**config.mk**
```make
export PLATFORM = ihp-sg13g2
export DESIGN_NAME = npc_state_sequencer
export DESIGN_NICKNAME = d
export VERILOG_FILES = /design/src/rtl/npc_state_sequencer.sv
export SDC_FILE = /design/constraint.sdc
export NUM_CORES = 1
export LEC_CHECK = 0
export BUFFER_PORTS_ARGS = -buffer_cell sg13g2_buf_2
export CAP_MARGIN = 20
export CELL_PAD_IN_SITES_DETAIL_PLACEMENT = 0
export CELL_PAD_IN_SITES_GLOBAL_PLACEMENT = 2
export CORE_UTILIZATION = 36
export DETAILED_ROUTE_END_ITERATION = 16
export PLACE_DENSITY = 0.85
export RECOVER_POWER = 25
export SYNTH_ARGS = -nofsm -noshare
export SYNTH_HDL_FRONTEND = slang
export SYNTH_SLANG_ARGS = --single-unit
```
**constraint.sdc**
```tcl
create_clock -name clk -period 1.4 [get_ports clk]
set_clock_uncertainty 0.15 [all_clocks]
set_input_delay 0.28 -clock clk [delete_from_list [all_inputs] [get_ports clk]]
set_output_delay 0.28 -clock clk [all_outputs]
set_load 0.05 [all_outputs]
```
**src/rtl/npc_state_sequencer.sv**
```systemverilog
// NPC state sequencer: walks a three-level three-phase converter from its
// present state to a requested one, one level per phase per update.
//
// Ports:
//   clk        in   sole clock, rising edge
//   rst_n      in   asynchronous active-low reset
//   req_state  in   requested state, 9*la + 3*lb + lc, levels 0=N 1=O 2=P
//   req_valid  in   request strobe
//   req_ready  out  high in IDLE only; a request is taken when valid&ready
//   state      out  present converter state, same encoding as req_state
//   busy       out  high while stepping or dwelling
//   state_chg  out  one-cycle pulse when state has just taken a new value
//   err        out  one-cycle pulse when an out-of-range request is rejected
module npc_state_sequencer #(
    parameter int unsigned MIN_DWELL = 100,
    parameter int unsigned CNT_W     = 16
) (
    input  logic       clk,
    input  logic       rst_n,
    input  logic [4:0] req_state,
    input  logic       req_valid,
    output logic       req_ready,
    output logic [4:0] state,
    output logic       busy,
    output logic       state_chg,
    output logic       err
);

    typedef enum logic [1:0] {
        IDLE  = 2'd0,
        STEP  = 2'd1,
        DWELL = 2'd2
    } fsm_t;

    // All phases at O.
    localparam logic [4:0] ST_RESET = 5'd13;
    localparam logic [4:0] ST_MAX   = 5'd26;

    localparam logic [CNT_W-1:0] DWELL_LD = CNT_W'(MIN_DWELL - 1);
    localparam logic [CNT_W-1:0] CNT_ONE  = CNT_W'(1);
    localparam logic [CNT_W-1:0] CNT_ZERO = '0;

    // With a one-cycle dwell there is no room for a DWELL cycle between
    // consecutive updates, so STEP must chain straight into STEP.
    localparam bit SINGLE_CYCLE = (MIN_DWELL == 1);

    fsm_t             r_fsm;
    logic [4:0]       r_state;
    logic [4:0]       r_tgt;
    logic [CNT_W-1:0] r_cnt;
    logic             r_chg;
    logic             r_err;

    fsm_t             w_fsm_nxt;
    logic [4:0]       w_state_nxt;
    logic [4:0]       w_tgt_nxt;
    logic [CNT_W-1:0] w_cnt_nxt;
    logic             w_chg_nxt;
    logic             w_err_nxt;

    logic             w_accept;
    logic             w_illegal;
    logic [4:0]       w_stepped;
    logic             w_at_tgt;

    // Move one level toward the target level, or hold.
    function automatic logic [1:0] lvl_step(
        input logic [1:0] cur,
        input logic [1:0] tgt
    );
        logic [1:0] r;
        if (cur < tgt) begin
            r = cur + 2'd1;
        end else if (cur > tgt) begin
            r = cur - 2'd1;
        end else begin
            r = cur;
        end
        return r;
    endfunction

    // Split both states into phase levels, step each phase, and rebuild.
    // Seven-bit intermediates keep 9*2 + 3*2 + 2 = 26 well clear of overflow.
    function automatic logic [4:0] state_step(
        input logic [4:0] cur,
        input logic [4:0] tgt
    );
        logic [6:0] c;
        logic [6:0] t;
        logic [1:0] ca, cb, cc;
        logic [1:0] ta, tb, tc;
        logic [1:0] na, nb, nc;
        logic [6:0] sum;
        c   = {2'b00, cur};
        t   = {2'b00, tgt};
        ca  = 2'(c / 7'd9);
        cb  = 2'((c / 7'd3) % 7'd3);
        cc  = 2'(c % 7'd3);
        ta  = 2'(t / 7'd9);
        tb  = 2'((t / 7'd3) % 7'd3);
        tc  = 2'(t % 7'd3);
        na  = lvl_step(ca, ta);
        nb  = lvl_step(cb, tb);
        nc  = lvl_step(cc, tc);
        sum = 7'd9 * {5'b0, na}
            + 7'd3 * {5'b0, nb}
            + {5'b0, nc};
        return 5'(sum);
    endfunction

    assign w_accept  = req_valid && (r_fsm == IDLE);
    assign w_illegal = (req_state > ST_MAX);
    assign w_stepped = state_step(r_state, r_tgt);
    assign w_at_tgt  = (r_state == r_tgt);

    always_comb begin
        w_fsm_nxt   = r_fsm;
        w_state_nxt = r_state;
        w_tgt_nxt   = r_tgt;
        w_cnt_nxt   = r_cnt;
        w_chg_nxt   = 1'b0;
        w_err_nxt   = 1'b0;
        unique case (r_fsm)
            IDLE: begin
                if (w_accept) begin
                    if (w_illegal) begin
                        w_err_nxt = 1'b1;
                    end else if (req_state != r_state) begin
                        w_tgt_nxt = req_state;
                        w_fsm_nxt = STEP;
                    end
                end
            end
            STEP: begin
                w_state_nxt = w_stepped;
                w_chg_nxt   = 1'b1;
                w_cnt_nxt   = DWELL_LD;
                if (SINGLE_CYCLE && (w_stepped != r_tgt)) begin
                    w_fsm_nxt = STEP;
                end else begin
                    w_fsm_nxt = DWELL;
                end
            end
            DWELL: begin
                if (r_cnt != CNT_ZERO) begin
                    w_cnt_nxt = r_cnt - CNT_ONE;
                end
                // The STEP cycle itself is the last cycle of the dwell, so
                // leave one count early when another update is pending.
                if (!w_at_tgt && (r_cnt <= CNT_ONE)) begin
                    w_fsm_nxt = STEP;
                end else if (w_at_tgt && (r_cnt == CNT_ZERO)) begin
                    w_fsm_nxt = IDLE;
                end
            end
            default: begin
                w_fsm_nxt = IDLE;
            end
        endcase
    end

    always_ff @(posedge clk or negedge rst_n) begin
        if (!rst_n) begin
            r_fsm   <= IDLE;
            r_state <= ST_RESET;
            r_tgt   <= ST_RESET;
            r_cnt   <= '0;
            r_chg   <= 1'b0;
            r_err   <= 1'b0;
        end else begin
            r_fsm   <= w_fsm_nxt;
            r_state <= w_state_nxt;
            r_tgt   <= w_tgt_nxt;
            r_cnt   <= w_cnt_nxt;
            r_chg   <= w_chg_nxt;
            r_err   <= w_err_nxt;
        end
    end

    assign req_ready = (r_fsm == IDLE);
    assign busy      = (r_fsm != IDLE);
    assign state     = r_state;
    assign state_chg = r_chg;
    assign err       = r_err;

endmodule

```
## Word level (Yosys, flattened, before mapping)

Index checks and enable logic that the tools add are counted.

| word-level totals | value |
|---|---|
| register bits | 30 |
| output and inout bits | 9 |

| cells by class | value |
|---|---|
| add/subtract/negate cells | 9 |
| $mul | 2 |
| div/mod/pow operators | 8 |
| magnitude comparators | 8 |
| equal/unequal tests | 9 |
| muxes and demuxes | 18 |
| bitwise operators | 1 |
| reductions and logical operators | 12 |

Operators with widths:

| operator | number |
|---|---|
| 16-bit case mux with 2 select lines | 1 |
| 2-bit two-way mux | 11 |
| 16-bit by 1-bit <= comparator with 1-bit output, second input constant | 1 |
| 16-bit zero test | 1 |
| 16-bit two-way mux | 1 |
| 16-bit nonzero test | 1 |
| 16-bit by 1-bit subtractor with 16-bit output, second input constant | 1 |
| 5-bit by 2-bit divider with 7-bit output, second input constant | 2 |
| 5-bit by 4-bit divider with 7-bit output, second input constant | 2 |
| 5-bit by 2-bit remainder unit with 7-bit output, second input constant | 2 |
| 7-bit by 2-bit remainder unit with 7-bit output, second input constant | 2 |
| 4-bit AND reduction | 2 |
| 2-bit by 1-bit adder with 2-bit output, second input constant | 3 |
| 2-bit greater-than comparator | 3 |
| 2-bit < comparator | 3 |
| 2-bit case mux with 3 select lines | 1 |
| 2-bit by 1-bit subtractor with 2-bit output, second input constant | 3 |
| 5-bit by 2-bit adder with 5-bit output | 1 |
| 5-bit by 4-bit adder with 5-bit output | 1 |
| 5-bit == test | 1 |
| 5-bit greater-than comparator, second input constant | 1 |
| 4-bit by 2-bit multiplier with 5-bit output, first input constant | 1 |
| 5-bit inequality test | 1 |
| 2-bit by 2-bit multiplier with 4-bit output, first input constant | 1 |
| 12 further kinds | 20 |

## Depth between registers and ports, before layout

Gate-level depths: netlist of run 1.

| depth | value |
|---|---|
| word-level depth | 8 |
| gate-level depth with buffers | 10 |
| depth with buffers taken out | 8 |

## Least setup slack after synthesis of run 1

OpenSTA, ideal clock, no wires.

| path | value |
|---|---|
| path kind | register to register |
| start point | reg r_state[1] (netlist: state[1]) |
| end point | reg r_state[2] (netlist: state[2]) |
| setup time | 0.119 ns |
| arrival time | 1.418 ns |
| path slack | -0.287 ns |
| cell stages (with the launch flop) | 10 |
| buffers on the path | 2 |
| cell sequence | dfrbpq_1 buf_8 nand2b_2 mux2_1 nand2_2 a21o_1 buf_4 nor4_1 a221oi_1 a21o_1 |

| on the way | value |
|---|---|
| cells in the longest elaborated chain, start to end | 8 |
| elaborated cells on any way between the ends | 26 |
| classes of those cells | 8 x add/sub; 2 x mul; 4 x div; 6 x order compare; 6 x mux |

RTL lines:

| item | RTL line | text |
|---|---|---|
| start, declared | 48 | `logic [4:0] r_state;` |
| start signal, assigned | 172 | `r_state <= w_state_nxt;` |
| 5-bit by 2-bit divider with 7-bit output | 97 | `cb = 2'((c / 7'd3) % 7'd3);` |
| 7-bit by 2-bit remainder unit with 7-bit output | 97 |  |
| 2-bit by 1-bit subtractor with 2-bit output / 2-bit greater-than comparator (equally long branches) | 75, 74 |  |
| 2-bit two-way mux | 74 | `end else if (cur > tgt) begin` |
| 2-bit two-way mux | 72 | `if (cur < tgt) begin` |
| 2-bit by 2-bit multiplier with 4-bit output | 106 | `+ 7'd3 * {5'b0, nb}` |
| 5-bit by 4-bit adder with 5-bit output | 106 |  |
| 5-bit by 2-bit adder with 5-bit output (*) | 107 | `+ {5'b0, nc};` |

Mark *: on every way between the ends. The rest lies on a longest branch, timed or not.
A chain may end at the register's enable or synchronous reset.

## Worst setup path in the final report of run 1

| path | value |
|---|---|
| start point | reg r_tgt[1] |
| end point | reg r_state[1] (netlist: state[1]) |

| on the way | value |
|---|---|
| cells in the longest elaborated chain, start to end | 8 |
| elaborated cells on any way between the ends | 20 |
| classes of those cells | 2 x add/sub; 2 x mul; 4 x div; 6 x order compare; 6 x mux |

RTL lines:

| item | RTL line | text |
|---|---|---|
| start, declared | 49 | `logic [4:0] r_tgt;` |
| start signal, assigned | 173 | `r_tgt <= w_tgt_nxt;` |
| 5-bit by 2-bit divider with 7-bit output | 100 | `tb = 2'((t / 7'd3) % 7'd3);` |
| 7-bit by 2-bit remainder unit with 7-bit output | 100 |  |
| 2-bit greater-than comparator | 74 |  |
| 2-bit two-way mux | 74 |  |
| 2-bit two-way mux | 72 |  |
| 2-bit by 2-bit multiplier with 4-bit output | 106 |  |
| 5-bit by 4-bit adder with 5-bit output | 106 |  |
| 5-bit by 2-bit adder with 5-bit output (*) | 107 |  |

Marks and branches as above.

==> results.json, run 1 <==
{
  "outcome": "finished with violations",
  "violations": "setup timing",
  "min_period_over_period_pct": 114.9,
  "grtUsageTotal_pct": 6.167,
  "drive_gt1_share_pct": 21.28,
  "clockBufferDepth": 2,
  "reg2regPathDepth": 8,
  "die_y_um": 143.3,
  "clk_pin_slew_ps": 40,
  "synth_nets": 308,
  "tns_ps": -850.0,
  "synth.distinct_cells": 37,
  "leakagePower_nw": 398.1,
  "routed-via-count": 2507,
  "mappedNetlistArea_mm2": 0.004226,
  "slowest_stage": "mux2_2",
  "die_area_mm2": 0.02055,
  "crit_path_end_kind": "flop",
  "num_rows": 28,
  "critPathTopFamily": "compound AO/OA/AOI/OAI gates",
  "cts_tree": "done",
  "clk_latency_ps": 220,
  "tightestPinTransition_ps": 248.0,
  "timing.rr.start": "r_tgt[1]",
  "rsz0062_at_grt": "yes",
  "first_pass_iters": 4,
  "synth_compound_area_share_pct": 14.72,
  "gp_congestion": 0.4520,
  "crit_buf_inv": 2,
  "r2r-end": "state[1]",
  "viasPerCell": 5.737,
  "synthMuxAreaShare_pct": 3.049,
  "route.detailed.drc": 0,
  "hold_depth": 3,
  "core_mm2": 0.01143,
  "syn_to_final_growth_pct": 29.41,
  "p_per_area_mw_per_mm2": 295.6,
  "diodes": 0,
  "synth_comb_area_leader": "simple AND/OR/NAND/NOR gates",
  "finalNetCount": 445,
  "synthXorXnorAreaFrac_pct": 5.153,
  "min_to": "err",
  "postCtsHoldBufs": 0,
  "portBuffers": 16,
  "postLayoutSetupSlackWorst_ps": -209.1,
  "synth_warnings": 1,
  "io_pins": 17,
  "synth.avg_cell_area_um2": 14.09,
  "slowest_delay_ps": 260,
  "finalHoldViolCount": 0,
  "placed_area_mm2": 0.004990,
  "hold_path.class": "input port to flop",
  "ys_ff_latch": 30,
  "routed_wl_mm": 8.908,
  "cts_buffers": 9,
  "grt_pass1_vias": 2525,
  "path_class": "flop to flop",
  "r2r_slack_ps": -210,
  "synth_ff_type": "dfrbpq_1",
  "grt_pass1_wl_mm": 14.66,
  "die_w_um": 143.3,
  "ys_seq_area_share_pct": 34.78,
  "tap-cell-count": 0,
  "cp.required_ps": 1330,
  "power.total_mw": 1.617,
  "dp.final_hpwl_mm": 6.743,
  "maxCapViolCount": 0,
  "start_kind": "flop",
  "post_drt_wl_per_cell_um": 20.38,
  "root_buffer": "buf_4",
  "final_max_slew_viol_count": 0,
  "cp.depth": 8,
  "cts_max_level": 3,
  "crit_arrival_ps": 1540,
  "slew_headroom_pct": 90.11,
  "clock-sinks": 30,
  "overflow": 0,
  "finalSetupViolCount": 5,
  "design_area_mm2": 0.005469,
  "antenna_found_initial": 0,
  "hold_start": "req_valid",
  "synth_cells": 300,
  "drtIter0Drc": 139,
  "fmax_mhz": 621.4,
  "min_period_ps": 1609,
  "ant_nets": 0,
  "start_util_pct": 36.97,
  "max-vdd-ir-drop_v": 0.003529,
  "synth-simple-area-share_pct": 34.35,
  "cp_cell_sequence": "buf_8 -> o21ai_1 -> xor2_1 -> mux2_2 -> buf_1 -> nor4_2 -> nor3_2 -> a221oi_1",
  "drv_fanout": 0,
  "grt_max_degree": 9,
  "worst-path-max-fanout": 7
}
routing by layer:
layer   global-route usage [%]  up-vias  wire length [um]
Metal5                       0        -                 0
Metal4                 0.02271        0               232
Metal3                   8.466       55              3397
Metal2                   17.22     1114              5277
Metal1                       -     1338                 -
per-stage QoR:
stage          setup WS, ps  util (%)  instances  hold WS [ps]
6_report             -209.1     47.84        437         63.58
5_1_grt              -296.4     47.84        437         45.68
4_1_cts              -170.4     46.76        428         52.05
3_5_place_dp         -218.8     43.65        406         134.0
3_3_place_gp         -188.9     43.65        406         133.2
2_1_floorplan        -170.6         -        300         114.8
cell families after synthesis:
group	Yosys count
compound gates	60
simple gates	157
mux	7
flops	30
xor+xnor	15
buf+inv	31
sequential cells by signal (all words and copies together) (netlist names):
| name | flops |
|---|---|
| r_cnt | 16 |
| r_tgt | 5 |
| state | 5 |
| r_fsm | 2 |
| err | 1 |
| state_chg | 1 |
synthesized netlist by cell type, types with 3 or more instances:
| cell | n | area share (%) |
|---|---|---|
| buf_4 | 3 | 1.0 |
| a21o_1 | 6 | 1.8 |
| nand2_1 | 37 | 6.4 |
| a22oi_1 | 7 | 1.8 |
| nor2b_1 | 4 | 0.86 |
| nand2b_1 | 14 | 3.0 |
| nand3b_1 | 5 | 1.5 |
| nand2_2 | 3 | 0.77 |
| or2_1 | 6 | 1.3 |
| buf_2 | 6 | 1.3 |
| nor2_1 | 28 | 4.8 |
| nand4_1 | 5 | 1.3 |
| nor3_1 | 12 | 2.6 |
| a21oi_1 | 10 | 2.1 |
| nand3_1 | 13 | 2.8 |
| dfrbpq_1 | 30 | 35 |
| xor2_1 | 7 | 2.4 |
| xnor2_1 | 8 | 2.7 |
| or3_1 | 7 | 2.1 |
| mux2_1 | 6 | 2.6 |
| nor4_1 | 3 | 0.77 |
| a221oi_1 | 7 | 2.4 |
| inv_1 | 11 | 1.4 |
| buf_8 | 6 | 3.3 |
| buf_1 | 4 | 0.69 |
| o21ai_1 | 29 | 6.2 |
| or4_1 | 3 | 1.0 |
| and2_1 | 7 | 1.5 |
tightest hold or removal path, delay by kind of cell:
family,cells,cell delay [ps]
buffers and inverters,2,90
AND/OR/NAND/NOR,1,30
power by group:
part	switching, mW	internal (mW)
Sequential	0	1.14
Clock	0.210	0.239
Combinational	0.0188	0.00990
Total	0.229	1.39
worst max-delay path by stage:
stage               endpoint  startpoint  slack (ps)
CTS                 state[0]    r_tgt[3]        -170
floorplan           state[1]    state[1]        -170
detailed placement  state[0]    r_tgt[2]        -220
global placement    state[0]    r_tgt[2]        -190
finish              state[1]    r_tgt[1]        -210
global route        state[1]    r_tgt[1]        -300
layout by cell type (no fill, tap or decap), types with 6 or more instances in the layout:
cell type  Yosys  routed
nand2_1       37      34
or2_1          6       6
dfrbpq_2       0      10
xnor2_1        8       8
dfrbpq_1      30      20
o21ai_1       29      29
a22oi_1        7       7
or3_1          7       7
nor3_1        12       9
a221oi_1       7       7
xor2_1         7       7
nand2b_1      14      13
and2_1         7       7
buf_1          4     108
nand2_2        3       6
a21oi_1       10       9
buf_2          6      29
inv_1         11      10
buf_8          6       8
nand3_1       13      13
buf_4          3       9
nor2_2         0       6
nor2_1        28      22
repair_timing:
item,4_1_cts,5_1_grt
pin swaps,18,32
setup buffers,11,10
endpoints found under the hold margin,0,0
gates resized for setup,26,17
setup endpoints to repair,8,21
area by class of cell:
type / instances / area, um^2
sequential: 30 / 1488
inverter: 12 / 79.83
multi-input combinational: 239 / 2524
clock inverter: 2 / 10.89
fill: 712 / 5962
timing repair buffer: 145 / 1236
clock buffer: 9 / 130.6
No activity file was read; power rests on OpenSTA's default activity.
==> run 2: changes to the inputs <==
Settings changed: REMOVE_ABC_BUFFERS from default to 1.
==> results.json, run 2 (synthesis gave the netlist of run 1 again) <==
{
  "grt_max_degree": 9,
  "slew_headroom_pct": 89.87,
  "largest-register": "r_cnt",
  "postLayoutSetupSlackWorst_ps": -195.1,
  "finalHoldViolCount": 0,
  "drive_gt1_share_pct": 24.38,
  "violations": "setup timing",
  "wl_metal4_um": 433,
  "clockBufferDepth": 2,
  "cp.required_ps": 1350,
  "start_util_pct": 36.97,
  "wl_metal3_mm": 3.695,
  "crit_arrival_ps": 1540,
  "cp.depth": 9,
  "p_per_area_mw_per_mm2": 283.5,
  "syn_to_final_growth_pct": 34.22,
  "antenna_found_initial": 0,
  "outcome": "finished with violations",
  "viasPerCell": 5.785,
  "r2r_slack_ps": -200,
  "clk_latency_ps": 220,
  "final_cell_mix": "buf_1 (101), buf_2 (36), nand2_1 (32)",
  "die_y_um": 143.3,
  "route.layer.metal2.wl_mm": 4.974,
  "min_period_over_period_pct": 113.9,
  "tightestPinTransition_ps": 253.9,
  "p_int_mw": 1.388,
  "multiInputGateArea_mm2": 0.002509,
  "routed_wl_mm": 9.104,
  "drv_fanout": 0,
  "max-vdd-ir-drop_v": 0.004005,
  "combPwrFrac_pct": 1.8,
  "route.detailed.drc": 0,
  "finalSetupViolCount": 8,
  "core_mm2": 0.01143,
  "start_kind": "flop",
  "leakagePower_nw": 390.3,
  "largest_reg_flops": 16,
  "reg2regPathDepth": 9,
  "drtIter0Drc": 211,
  "post_drt_wl_per_cell_um": 20.37,
  "root_buffer": "buf_4",
  "postCtsHoldBufs": 0,
  "clock-sinks": 30,
  "utilization_pct": 49.62,
  "dpl.cell_count": 405,
  "slowest_stage": "mux2_2",
  "clockPowerShare_pct": 27.3,
  "clk_pin_slew_ps": 40,
  "hold_depth": 3,
  "die_w_um": 143.3,
  "diodes": 0,
  "first_pass_iters": 4,
  "die_area_mm2": 0.02055,
  "hold_path.class": "input port to flop",
  "pre_cts_ws_ps": -259.8,
  "ant_nets": 0,
  "cts_buffers": 9,
  "n_fill_cell": 709,
  "seq_area_mm2": 0.001488,
  "seqPwrFrac_pct": 70.8,
  "maxCapViolCount": 0,
  "layout_commonest_cell": "buf_1",
  "num_rows": 28,
  "grt_pass1_wl_mm": 14.47,
  "grtUsageTotal_pct": 6.162,
  "crit_path_end_kind": "flop",
  "dp.final_hpwl_mm": 6.846,
  "grt_pass1_vias": 2536,
  "cts_max_level": 3,
  "path_class": "flop to flop",
  "slowest_delay_ps": 260,
  "swShare_pct": 13.69,
  "power.switching_mw": 0.2202,
  "overflow": 0,
  "routed-via-count": 2586,
  "tap-cell-count": 0,
  "stdcell_count": 447,
  "critPathTopFamily": "XOR/XNOR gates",
  "power.total_mw": 1.608,
  "min_period_ps": 1595,
  "worst-path-max-fanout": 7,
  "cp_cell_sequence": "buf_1 -> nand2_2 -> o21ai_1 -> xor2_1 -> mux2_2 -> buf_8 -> xnor2_1 -> xnor2_1 -> o21ai_1",
  "final_max_slew_viol_count": 0,
  "crit_buf_inv": 2,
  "finalNetCount": 455,
  "whs_ps": 64.55,
  "gp_congestion": 0.4594,
  "fmax_mhz": 626.9,
  "io_pins": 17,
  "cts_tree": "done",
  "rsz0062_at_grt": "yes",
  "portBuffers": 16
}
## run 2: repair_timing
| action | 4_1_cts | 5_1_grt |
|---|---|---|
| setup endpoints to repair | 13 | 24 |
| pin swaps | 20 | 44 |
| resized for setup | 33 | 39 |
| setup buffers | 12 | 21 |
## run 2: worst reg2reg max path, stage delays in order (launching register included)
cell and delay, ps:
dfrbpq_2 190, buf_1 80, nand2_2 60, o21ai_1 170, xor2_1 170, mux2_2 260, buf_8 100, xnor2_1 100
xnor2_1 110, o21ai_1 80
## run 2: power groups by stage
stage	clock network, mW	logic, mW	registers (mW)
2_1_floorplan	0	0.00524	1.15
3_3_place_gp	0	0.0290	1.15
3_5_place_dp	0	0.0294	1.15
4_1_cts	0.458	0.0296	1.14
5_1_grt	0.491	0.0325	1.14
6_report	0.439	0.0296	1.14
## run 2: stage by stage
step | setup TNS (ps) | cell area, um^2
5_1_grt | -1820 | 5672
3_3_place_gp | -1264 | 4957
4_1_cts | -633.8 | 5349
2_1_floorplan | -2306 | 3957
6_report | -923.6 | 5672
3_5_place_dp | -1450 | 4957
## run 2: path summary, 6_finish.rpt
kind,from,endpoint
setup / recovery,state[2],state[0]
hold / removal,req_valid,err
setup reg to reg,state[2],state[0]
hold reg to reg,r_cnt[4],r_cnt[4]
max in group asynchronous,rst_n,r_tgt[1]
min in group asynchronous,rst_n,r_cnt[15]
## run 2: per-layer routing
layer	vias to the layer above	share of wire [%]	global-route usage, %
Metal1	1364	-	-
Metal2	1132	55	16.08
Metal3	88	41	9.185
Metal4	2	4.8	0.2044
Metal5	-	0.011	0
## run 2: cell type report
type	instances	area share [%]
flip-flops and latches	30	26.23
multi-input cells	239	44.24
repair buffers	155	25.69
inverters	12	1.344
clock buffers	9	2.303
clock inverters	2	0.1919
